[config.mk]
export PLATFORM = ihp-sg13g2
export DESIGN_NAME = ysyx_22051013_clint
export DESIGN_NICKNAME = d
export VERILOG_FILES = /design/src/rtl/ysyx_22051013_clint_pkg.sv /design/src/rtl/ysyx_22051013_clint_timer.sv /design/src/rtl/ysyx_22051013_clint.sv
export SDC_FILE = /design/constraint.sdc
export NUM_CORES = 1
export LEC_CHECK = 0
export ABC_CLOCK_PERIOD_IN_PS = 1900
export BUFFER_PORTS_ARGS = -buffer_cell sg13g2_buf_4
export CAP_MARGIN = 30
export CORE_MARGIN = 35
export CORE_UTILIZATION = 46
export CTS_CLUSTER_DIAMETER = 50
export DETAILED_ROUTE_END_ITERATION = 12
export PLACE_DENSITY = 0.73
export SLEW_MARGIN = 15
export SYNTH_ARGS = -nofsm -noshare
export SYNTH_HDL_FRONTEND = slang
export SYNTH_SLANG_ARGS = --single-unit
export TNS_END_PERCENT = 30
[constraint.sdc]
create_clock -name clk -period 1.9 [get_ports clk]
set_input_delay 0.19 -clock clk [delete_from_list [all_inputs] [get_ports clk]]
set_output_delay 0.19 -clock clk [all_outputs]
set_load 0.05 [all_outputs]
[src/rtl/ysyx_22051013_clint_pkg.sv]
// Shared definitions for the core-local interruptor: register offsets inside
// the CLINT window, bus FSM state encoding and the byte-lane merge helper.
package ysyx_22051013_clint_pkg;

    // Offsets from BASE_ADDR (8-byte aligned, low three address bits ignored)
    localparam logic [15:0] CLINT_MSIP     = 16'h0000;
    localparam logic [15:0] CLINT_MTIMECMP = 16'h4000;
    localparam logic [15:0] CLINT_MTIME    = 16'hBFF8;

    // Bus FSM: accept a request in IDLE, present the response in RESP
    typedef enum logic {
        ST_IDLE = 1'b0,
        ST_RESP = 1'b1
    } clint_state_e;

    // Replace each byte of old_v whose enable bit is set with the write byte
    function automatic logic [63:0] merge_bytes(input logic [63:0] old_v,
                                                input logic [63:0] wdata,
                                                input logic [7:0]  wmask);
        logic [63:0] res;
        res = old_v;
        for (int i = 0; i < 8; i++) begin
            if (wmask[i]) begin
                res[8*i +: 8] = wdata[8*i +: 8];
            end
        end
        return res;
    endfunction

endpackage

[src/rtl/ysyx_22051013_clint_timer.sv]
// Machine timer: prescaler, mtime counter, mtimecmp register and the
// registered mtime >= mtimecmp comparison that drives the timer interrupt.
// A software write to mtime overrides the increment of the same cycle.
module ysyx_22051013_clint_timer
    import ysyx_22051013_clint_pkg::*;
#(
    parameter int unsigned TICK_DIV = 1
) (
    input  logic        clk,
    input  logic        rst,
    input  logic        cmp_we_i,
    input  logic        time_we_i,
    input  logic [63:0] wdata_i,
    input  logic [7:0]  wmask_i,
    output logic [63:0] mtime_o,
    output logic [63:0] mtimecmp_o,
    output logic        time_irq_o
);

    // Last prescaler value before a tick; TICK_DIV = 1 ticks every cycle
    localparam logic [15:0] DIV_LAST = 16'(TICK_DIV - 1);

    logic [15:0] presc_q, presc_d;
    logic [63:0] mtime_q, mtime_d;
    logic [63:0] cmp_q,   cmp_d;
    logic        irq_q;
    logic        tick;

    assign tick = (presc_q >= DIV_LAST);

    // Next-state: prescaler wrap/tick, mtime write-over-tick priority, mtimecmp merge
    always_comb begin
        presc_d = presc_q + 16'd1;
        mtime_d = mtime_q;
        cmp_d   = cmp_q;
        if (tick) begin
            presc_d = 16'd0;
            mtime_d = mtime_q + 64'd1;
        end
        if (time_we_i) begin
            mtime_d = merge_bytes(mtime_q, wdata_i, wmask_i);
        end
        if (cmp_we_i) begin
            cmp_d = merge_bytes(cmp_q, wdata_i, wmask_i);
        end
    end

    // Timer state registers; the interrupt samples the current register values
    always_ff @(posedge clk) begin
        if (rst) begin
            presc_q <= 16'd0;
            mtime_q <= 64'd0;
            cmp_q   <= 64'hFFFF_FFFF_FFFF_FFFF;
            irq_q   <= 1'b0;
        end else begin
            presc_q <= presc_d;
            mtime_q <= mtime_d;
            cmp_q   <= cmp_d;
            irq_q   <= (mtime_q >= cmp_q);
        end
    end

    assign mtime_o    = mtime_q;
    assign mtimecmp_o = cmp_q;
    assign time_irq_o = irq_q;

endmodule

[src/rtl/ysyx_22051013_clint.sv]
// Core-local interruptor top: address decode, two-state request/response bus
// FSM and the msip bit. The timer datapath lives in ysyx_22051013_clint_timer.
// Responses are fully registered, so nothing on req_* reaches resp_* in the
// same cycle.
module ysyx_22051013_clint
    import ysyx_22051013_clint_pkg::*;
#(
    parameter logic [63:0] BASE_ADDR = 64'h0000_0000_0200_0000,
    parameter int unsigned TICK_DIV  = 1
) (
    input  logic        clk,
    input  logic        rst,
    input  logic        req_valid,
    output logic        req_ready,
    input  logic        req_wen,
    input  logic [63:0] req_addr,
    input  logic [63:0] req_wdata,
    input  logic [7:0]  req_wmask,
    output logic        resp_valid,
    input  logic        resp_ready,
    output logic [63:0] resp_rdata,
    output logic        resp_err,
    output logic        time_interrupt,
    output logic        soft_interrupt
);

    clint_state_e state_q, state_d;
    logic [63:0]  rdata_q, rdata_d;
    logic         err_q,   err_d;
    logic         msip_q,  msip_d;

    logic [63:0]  mtime, mtimecmp;
    logic         time_irq;
    logic         cmp_we, time_we;

    logic         in_window;
    logic [15:0]  offset;
    logic         sel_msip, sel_cmp, sel_time, mapped;
    logic         addr_lo_unused;

    // Byte offset within the 64 KiB window; the byte-within-word bits are don't-care
    assign in_window      = (req_addr[63:16] == BASE_ADDR[63:16]);
    assign offset         = {req_addr[15:3], 3'b000};
    assign addr_lo_unused = ^req_addr[2:0];

    assign sel_msip = in_window && (offset == CLINT_MSIP);
    assign sel_cmp  = in_window && (offset == CLINT_MTIMECMP);
    assign sel_time = in_window && (offset == CLINT_MTIME);
    assign mapped   = sel_msip || sel_cmp || sel_time;

    // Bus FSM next-state plus the access performed at the request handshake
    always_comb begin
        state_d = state_q;
        rdata_d = rdata_q;
        err_d   = err_q;
        msip_d  = msip_q;
        cmp_we  = 1'b0;
        time_we = 1'b0;
        unique case (state_q)
            ST_IDLE: begin
                if (req_valid) begin
                    state_d = ST_RESP;
                    err_d   = !mapped;
                    rdata_d = 64'd0;
                    if (mapped && req_wen) begin
                        if (sel_msip && req_wmask[0]) begin
                            msip_d = req_wdata[0];
                        end
                        // An all-zero mask must not block the tick on mtime
                        cmp_we  = sel_cmp  && (req_wmask != 8'h00);
                        time_we = sel_time && (req_wmask != 8'h00);
                    end else if (mapped) begin
                        // Reads see register values before this edge's tick
                        if (sel_msip) begin
                            rdata_d = {63'd0, msip_q};
                        end else if (sel_cmp) begin
                            rdata_d = mtimecmp;
                        end else begin
                            rdata_d = mtime;
                        end
                    end
                end
            end
            ST_RESP: begin
                if (resp_ready) begin
                    state_d = ST_IDLE;
                end
            end
            default: begin
                state_d = ST_IDLE;
            end
        endcase
    end

    // FSM state, latched response and msip; reset drops any pending response
    always_ff @(posedge clk) begin
        if (rst) begin
            state_q <= ST_IDLE;
            rdata_q <= 64'd0;
            err_q   <= 1'b0;
            msip_q  <= 1'b0;
        end else begin
            state_q <= state_d;
            rdata_q <= rdata_d;
            err_q   <= err_d;
            msip_q  <= msip_d;
        end
    end

    ysyx_22051013_clint_timer #(
        .TICK_DIV(TICK_DIV)
    ) u_timer (
        .clk       (clk),
        .rst       (rst),
        .cmp_we_i  (cmp_we),
        .time_we_i (time_we),
        .wdata_i   (req_wdata),
        .wmask_i   (req_wmask),
        .mtime_o   (mtime),
        .mtimecmp_o(mtimecmp),
        .time_irq_o(time_irq)
    );

    assign req_ready      = (state_q == ST_IDLE);
    assign resp_valid     = (state_q == ST_RESP);
    assign resp_rdata     = rdata_q;
    assign resp_err       = err_q;
    assign time_interrupt = time_irq;
    assign soft_interrupt = msip_q;

endmodule

==> impl_metrics.ini, run 1 <==
[cts]
tritoncts = built
clockRootBuffer = buf_8
numCtsBuffers = 49
clock_latency_ns = 0.37
clk_pin_slew_ns = 0.03
cts.path.max_buffers = 3
cts_sinks = 196
h-tree-depth = 5

[timing]
fmax_mhz = 569.9
hold_viol = 0
slew_viol_final = 0
slew_headroom_pct = 86.52
rsz0062_at_grt = false
min_period_ns = 1.755
setup_viol = 0
drv_fanout = 1
setup_ws_ns = 0.1454
finalClockSkew_ns = 0.005537
fin_crit_sh_pct = 92.35
worst_pin_slew_ns = 0.3380

[worst_setup_path]
cp.arrival_ns = 1.99
cp_slowest_cell = and4_1
path_cells = and4_1, and4_1, buf_1, nand4_1, buf_1, nor2_2, and4_1, and2_1, nor3_1, nor3_1
critPathBufInv = 2
crit_end = u_timer.mtime_o[37]
critical_path_class = reg -> reg
reg2reg_to = u_timer.mtime_o[37]
cp-end-kind = flip-flop
crit_path_start = u_timer.mtime_o[3]
crit_path_frequent_cell = and4_1
critical_path_cell_count = 10
startpoint_type = flip-flop
rr_worst_depth = 10
cp_top_family = simple AND/OR/NAND/NOR gates
r2r_slack_ns = 0.15
worstPathMaxFanout = 5
crit_path_max_incr_delay_ns = 0.25
cp.required_ns = 2.13
r2r-start = u_timer.mtime_o[3]

[global_routing]
overflow = 0
grt_antenna_before_repair = 0
grt_start_max_net_pins = 17
grt_pass1_vias = 11410
grt_use_total_pct = 8.539
grt_first_pass_wirelength_um = 83660

[detailed_routing]
dr.pass1.iters = 5
drtIter0Drc = 740
post-route-drc-count = 0
vias = 11510
ant_nets = 0
totalWireLength_um = 55960
detail_route.wl_per_cell_um = 29.59
avgViaCountPerCell = 6.085

[synth]
ys.warnings.count = 1
syn_area_um2 = 22080
ys_ff_latch = 196
synth.distinct_cells = 37
syn_inst = 1408
yosysSeqAreaShare_pct = 43.49
syn_area_per_cell_um2 = 15.68
synthFlopType = dfrbpq_1

[power]
power_mw = 9.620
leakage_nw = 1364
peakVddDrop_uv = 15590
p_per_area_nw_per_um2 = 340.2

[place]
place.gp.congestion = 0.5300
dp_slack_ns = -0.07419
io_buffers = 206
hpwl_um = 45850
place_area_um2 = 26640

[final_layout]
multiInputGateArea_um2 = 10910
fillerInstances = 2530
design_area_um2 = 28280
final_layout_size_suffix_gt1_share_pct = 17.87
ff_latch_area_um2 = 9602
antenna_cells = 0
layout_commonest_cell = buf_4
layout_common_cells = buf_4 (225), dfrbpq_1 (196), tiehi (196), nor2_1 (141), buf_1 (112)
nets = 2030
area_growth_pct = 28.07

[worst_hold_path]
min_path_type = in -> reg

[status]
violations = fanout limit
outcome = complete, but fails checks

[floorplan]
start_util_pct = 46.82
num_tap_cells = 0
core_um2 = 47160
die_x_um = 289.1
dieHeight_um = 289.1
io_pins = 210
row_count = 57
die_area_um2 = 83570

[job]
drv_cap = 0
-- state kept, by name, summed over array words and instances (netlist names) --
| name | count |
|---|---|
| u_timer.time_irq_o | 1 |
| soft_interrupt | 1 |
| u_timer.mtimecmp_o | 64 |
| resp_rdata | 64 |
| resp_valid | 1 |
| u_timer.mtime_o | 64 |
| resp_err | 1 |
-- power breakdown --
part	switching, mW	internal (mW)
clock	1.32	2.51
sequential	0.00263	5.40
combinational	0.214	0.178
total	1.54	8.08
-- tightest hold or removal path, stage by stage --
cell     delay, ns
buf_4         0.06
o21ai_1       0.09
nor2_1        0.03
-- per-stage QoR --
stage	TNS [ns]	std cells	utilization, %	hold WS (ns)
after floorplan	0	1603	-	0.2958
after global placement	0	1831	56.49	0.2954
after detailed placement	-2.926	1831	56.49	0.2970
after CTS	0	1890	59.93	0.002798
after global routing	0	1891	59.96	0.006857
final	0	1891	59.96	0.03332
-- cells by family after synthesis --
family          count (synthesis)  share of synthesized area, %
buf+inv                       178                         7.085
xor+xnor                       12                        0.7890
other cells                     1                       0.03288
compound gates                275                         12.98
simple gates                  639                         26.83
mux                           107                         8.794
flops                         196                         43.49
-- cell usage after synthesis (all sizes together), types with 27 or more instances --
| library cell | instances | area [um^2] |
|---|---|---|
| a21oi | 53 | 486.3 |
| a221oi | 34 | 493.5 |
| a22oi | 83 | 900.4 |
| and2 | 40 | 362.9 |
| buf | 136 | 1335 |
| dfrbpq | 196 | 9602 |
| inv | 42 | 228.6 |
| mux2 | 107 | 1941 |
| nand2 | 73 | 558.8 |
| nand2b | 70 | 635.0 |
| nand3 | 45 | 408.2 |
| nand4 | 27 | 293.9 |
| nor2 | 150 | 1121 |
| nor2b | 44 | 402.8 |
| nor3 | 54 | 511.7 |
| nor4 | 37 | 533.4 |
| o21ai | 96 | 870.9 |
| or2 | 53 | 480.8 |
-- final cells by class --
class	count	area share, %
clock inverters	4	0.07700
inverters	42	0.8085
tie cells	196	5.030
flip-flops and latches	196	33.96
repair buffers	371	16.23
multi-input cells	1033	38.58
clock buffers	49	5.319
-- layer usage --
layer   GRT usage [%]  up-vias  wire length, um
Metal5              0        -               11
Metal4         0.3961        6             2495
Metal3          12.72      384            23230
Metal2          22.02     5221            30230
Metal1              -     5896                -
-- how the worst min path moves through the flow --
stage / startpoint / end / slack (ns) / cells past startpoint
after global placement: resp_err / resp_err / 0.30 / 2
after global routing: req_wdata[36] / u_timer.mtime_o[36] / 0.007 / 3
final: req_wdata[26] / u_timer.mtime_o[26] / 0.03 / 3
after CTS: req_wdata[11] / u_timer.mtime_o[11] / 0.003 / 3
after detailed placement: resp_err / resp_err / 0.30 / 2
after floorplan: req_wdata[48] / u_timer.mtime_o[48] / 0.30 / 2
-- repair_timing --
item / CTS / global route
setup buffers: 0 / 1
setup endpoints to repair: 0 / 6
hold endpoints to repair: 6 / 0
hold buffers: 6 / 0
resized for setup: 0 / 3
Note: power is estimated with default switching activity, not from simulation.
==> run 2, diff against run 1 <==
--- a/config.mk
+++ b/config.mk
@@ -9,10 +9,10 @@
 export BUFFER_PORTS_ARGS = -buffer_cell sg13g2_buf_4
 export CAP_MARGIN = 30
 export CORE_MARGIN = 35
-export CORE_UTILIZATION = 46
+export CORE_UTILIZATION = 40
 export CTS_CLUSTER_DIAMETER = 50
 export DETAILED_ROUTE_END_ITERATION = 12
-export PLACE_DENSITY = 0.73
+export PLACE_DENSITY = 0.65
 export SLEW_MARGIN = 15
 export SYNTH_ARGS = -nofsm -noshare
 export SYNTH_HDL_FRONTEND = slang
==> impl_metrics.ini, run 2 (synthesized netlist as in run 1, its figures left out) <==
[detailed_routing]
detail_route.wl_per_cell_um = 29.41
routed-wl-metal4_um = 1564
metal3_length_um = 25220
wl_metal2_um = 29800
drtIter0Drc = 446
totalWireLength_um = 56620
ant_nets = 0
dr.pass1.iters = 4
post-route-drc-count = 0
vias = 11430
avgViaCountPerCell = 5.935

[global_routing]
grt_first_pass_wirelength_um = 84540
use_metal4_pct = 0
grt_busiest_layer = Metal2
overflow = 0
grt_pass1_vias = 11640
grt_util_metal2_pct = 19.10
metal3_usage_pct = 12.71
grt_antenna_before_repair = 0
grt_start_max_net_pins = 17
grt_use_total_pct = 7.803

[final_layout]
layout_commonest_cell = buf_4
layout_common_cells = buf_4 (223), tiehi (196), dfrbpq_1 (195), nor2_1 (141), buf_1 (131)
layoutNonFillerInstCount = 1925
fillerInstances = 3089
antenna_cells = 0
area_growth_pct = 30.26
final_layout_size_suffix_gt1_share_pct = 17.77
nets = 2064

[power]
p_per_area_nw_per_um2 = 336.1
power_switching_mw = 1.572
combPwrFrac_pct = 4.2
netSwitchingFraction_pct = 16.26
seqPwrFrac_pct = 55.8
power_mw = 9.667
clockPowerShare_pct = 40.0
leakage_nw = 1769
intPower_mw = 8.093
peakVddDrop_uv = 9576

[worst_hold_path]
min-delay-start = req_wdata[51]
min_delay_path_depth = 3
min_path_type = in -> reg

[job]
drv_cap = 0

[worst_setup_path]
path_cells = buf_1, nor2b_1, o21ai_1, a21o_1, nor3_1, nor3_1, o21ai_1, nand4_1, a21o_1
startpoint_type = flip-flop
cp-end-kind = flip-flop
critPathBufInv = 1
cp_top_family = compound AO/OA/AOI/OAI gates
crit_path_start = u_timer.mtime_o[1]
crit_path_max_incr_delay_ns = 0.32
cp.required_ns = 2.15
critical_path_cell_count = 9
cp_slowest_cell = nand4_1
critical_path_class = reg -> reg
rr_worst_depth = 9
r2r-start = u_timer.mtime_o[1]
worstPathMaxFanout = 6
cp.arrival_ns = 2.00

[floorplan]
io_pins = 210
num_tap_cells = 0
die_x_um = 304.9
core_um2 = 54120
die_area_um2 = 92990
dieHeight_um = 304.9
row_count = 61
start_util_pct = 40.80

[cts]
clockRootBuffer = buf_8
cts.path.max_buffers = 3
tritoncts = built
h-tree-depth = 5
numCtsBuffers = 49
clk_pin_slew_ns = 0.03
clock_latency_ns = 0.38
cts_sinks = 196

[timing]
finalClockSkew_ns = 0.01866
slew_headroom_pct = 86.15
worst_pin_slew_ns = 0.3472
hold_viol = 0
fin_crit_sh_pct = 91.82
fmax_mhz = 573.2
drv_fanout = 1
hold_slack_ns = 0.02722
rsz0062_at_grt = true
slew_viol_final = 0
min_period_ns = 1.745
setup_viol = 0

[place]
place_inst = 1850
hpwl_um = 46300
io_buffers = 206
place.gp.congestion = 0.5227

[status]
outcome = complete, but fails checks
violations = fanout limit
==> run 2: cell count changes in the layout (fill, tap and decap cells not counted), sizes merged <==
| cell | before | now |
|---|---|---|
| buf | 414 | 436 |
| dlygate4sd3 | 6 | 18 |
==> run 2: tightest hold or removal path, delay by kind of cell <==
kind	cells	cell delay, ns
buf+inv	1	0.06
simple gates	1	0.06
compound gates	1	0.06
==> run 2: power by group through the flow <==
| stage | clock network [mW] | logic (mW) | registers [mW] |
|---|---|---|---|
| 3_3_place_gp | 0 | 0.376 | 5.45 |
| 4_1_cts | 3.92 | 0.395 | 5.40 |
| 3_5_place_dp | 0 | 0.377 | 5.45 |
| 2_1_floorplan | 0 | 0.134 | 5.45 |
| 6_report | 3.86 | 0.406 | 5.40 |
| 5_1_grt | 4.09 | 0.446 | 5.39 |
==> run 2: repair_timing <==
| action | CTS | global route |
|---|---|---|
| endpoints found under the setup margin | 0 | 7 |
| resized for setup | 0 | 2 |
| setup buffers | 0 | 4 |
| endpoints found under the hold margin | 15 | 7 |
| hold buffers | 12 | 6 |
==> run 2: worst paths after layout <==
| check | endpoint | slack (ns) |
|---|---|---|
| max | u_timer.time_irq_o | 0.16 |
| min | u_timer.mtimecmp_o[51] | 0.03 |
| max reg2reg | u_timer.time_irq_o | 0.16 |
| min reg2reg | resp_err | 0.32 |
==> run 2: layout make-up <==
cell class	instances	area (um^2)	area share [%]
Clock inverter	4	21.77	0.07570
Inverter	42	228.6	0.7949
Tie cell	196	1422	4.946
Clock buffer	49	1504	5.230
Multi-Input combinational cell	1033	10910	37.93
Timing Repair Buffer	405	5071	17.63
Sequential cell	196	9604	33.39
==> run 2: routing by layer <==
metal   up-vias  share of wire (%)
Metal5        -              0.055
Metal4        2                2.8
Metal3      264                 45
Metal2     5218                 53
Metal1     5941                  -
==> run 2: metrics by stage <==
step	utilization (%)	instance area (um^2)	setup WS [ns]	TNS, ns
after global placement	49.72	26910	-0.02931	-0.02931
after global routing	53.14	28760	-0.01191	-0.01191
final	53.14	28760	0.1555	0
after floorplan	-	23490	0.2624	0
after detailed placement	49.72	26910	-0.05446	-0.09016
after CTS	52.90	28630	0.01865	0
==> run 3, diff against run 2 <==
--- a/config.mk
+++ b/config.mk
@@ -13,6 +13,7 @@
 export CTS_CLUSTER_DIAMETER = 50
 export DETAILED_ROUTE_END_ITERATION = 12
 export PLACE_DENSITY = 0.65
+export SETUP_SLACK_MARGIN = 0.2
 export SLEW_MARGIN = 15
 export SYNTH_ARGS = -nofsm -noshare
 export SYNTH_HDL_FRONTEND = slang
==> impl_metrics.ini, run 3 (synthesized netlist as in run 1, its figures left out) <==
[floorplan]
row_count = 61
die_area_um2 = 92990
core_um2 = 54120
die_x_um = 304.9
num_tap_cells = 0
io_pins = 210
dieHeight_um = 304.9
start_util_pct = 40.80

[detailed_routing]
post-route-drc-count = 0
dr.pass1.iters = 4
totalWireLength_um = 56990
ant_nets = 0
detail_route.wl_per_cell_um = 29.38
drtIter0Drc = 508
avgViaCountPerCell = 5.899
vias = 11440

[global_routing]
overflow = 0
metal3_usage_pct = 12.71
grt_use_total_pct = 7.809
grt_pass1_vias = 11640
use_metal4_pct = 0
grt_util_metal2_pct = 19.13
grt_first_pass_wirelength_um = 84630
grt_start_max_net_pins = 17
grt_antenna_before_repair = 0
grt_busiest_layer = Metal2

[final_layout]
layout_commonest_cell = buf_4
layoutNonFillerInstCount = 1940
final_layout_size_suffix_gt1_share_pct = 19.12
antenna_cells = 0
nets = 2079
fillerInstances = 3083
layout_common_cells = buf_4 (223), tiehi (196), dfrbpq_1 (192), nor2_1 (138), buf_1 (137)
area_growth_pct = 31.43

[timing]
fmax_mhz = 569.8
finalClockSkew_ns = 0.01802
min_period_ns = 1.755
setup_ws_ns = 0.1449
setup_viol = 0
finalSetupTns_ns = 0
fin_crit_sh_pct = 92.37
slew_viol_final = 0
drv_fanout = 1
slew_headroom_pct = 86.10
worst_pin_slew_ns = 0.3485
rsz0062_at_grt = true
hold_viol = 0

[worst_setup_path]
cp-end-kind = flip-flop
startpoint_type = flip-flop
cp.arrival_ns = 2.01
crit_path_max_incr_delay_ns = 0.24
cp.required_ns = 2.16
rr_worst_depth = 11
cp_slowest_cell = and4_2
path_cells = and4_1, buf_1, and4_1, and4_2, nand4_1, buf_2, buf_1, o21ai_1, a21oi_1, a21oi_1, nor2b_1
critical_path_class = reg -> reg
worstPathMaxFanout = 3

[job]
drv_cap = 0

[power]
leakage_nw = 1755
power_mw = 9.677
peakVddDrop_uv = 9520
p_per_area_nw_per_um2 = 333.5

[cts]
cts.path.max_buffers = 3
clockRootBuffer = buf_8
tritoncts = built
cts_sinks = 196
numCtsBuffers = 49
clk_pin_slew_ns = 0.03
clock_latency_ns = 0.38
h-tree-depth = 5

[worst_hold_path]
min_delay_path_depth = 3
min_path_type = in -> reg

[place]
hpwl_um = 46300
place_inst = 1850
dp_slack_ns = -0.05446
place.gp.congestion = 0.5227
io_buffers = 206

[status]
outcome = complete, but fails checks
violations = fanout limit
-- run 3: cell count changes in the layout (fill, tap and decap cells not counted), sizes merged --
cell / before / now
buf: 436 / 451
-- run 3: path summary, 6_finish.rpt --
path | from | end | slack (ns)
max reg2reg | u_timer.mtime_o[5] | u_timer.mtime_o[50] | 0.14
min reg2reg | resp_err | resp_err | 0.32
min | req_wdata[51] | u_timer.mtimecmp_o[51] | 0.03
max | u_timer.mtime_o[5] | u_timer.mtime_o[50] | 0.14
-- run 3: what timing repair did --
action / CTS / global route
setup endpoints to repair: 13 / 46
gates resized for setup: 3 / 31
hold buffers: 12 / 6
hold endpoints to repair: 15 / 7
setup buffers: 1 / 18
pin swaps: 11 / 38
-- run 3: report_power, final --
group          switching, mW  internal [mW]  total, mW
sequential           0.00362           5.40       5.40
clock                   1.35           2.51       3.86
combinational          0.218          0.196      0.415
total                   1.57           8.10       9.68
-- run 3: through the flow --
| step | utilization, % | hold slack, ns | cell area [um^2] |
|---|---|---|---|
| after CTS | 52.95 | 0.0004748 | 28660 |
| final | 53.62 | 0.02811 | 29020 |
| after detailed placement | 49.72 | 0.3131 | 26910 |
| after global routing | 53.62 | 0.001322 | 29020 |
| after floorplan | - | 0.2958 | 23490 |
| after global placement | 49.72 | 0.2944 | 26910 |
-- run 3: critical path: cells and delay by family (launching register included) --
family	cells	cell delay (ns)
and+or+nand+nor	5	0.85
AOI/OAI and AO/OA	3	0.29
DFF	1	0.18
buffers and inverters	3	0.31
-- run 3: area by class of cell --
type                            instances  area, um^2  area share [%]
Timing Repair Buffer                  420        5240           18.06
Sequential cell                       196        9609           33.11
Tie cell                              196        1422           4.902
Clock buffer                           49        1504           5.183
Clock inverter                          4       21.77         0.07503
Multi-Input combinational cell       1033       10990           37.88
Inverter                               42       230.4          0.7940
-- run 3: routing by layer --
layer   up-vias  wire length [um]
Metal1     5970                 -
Metal2     5245             30430
Metal3      225             25250
Metal4        4              1247
Metal5        -                58
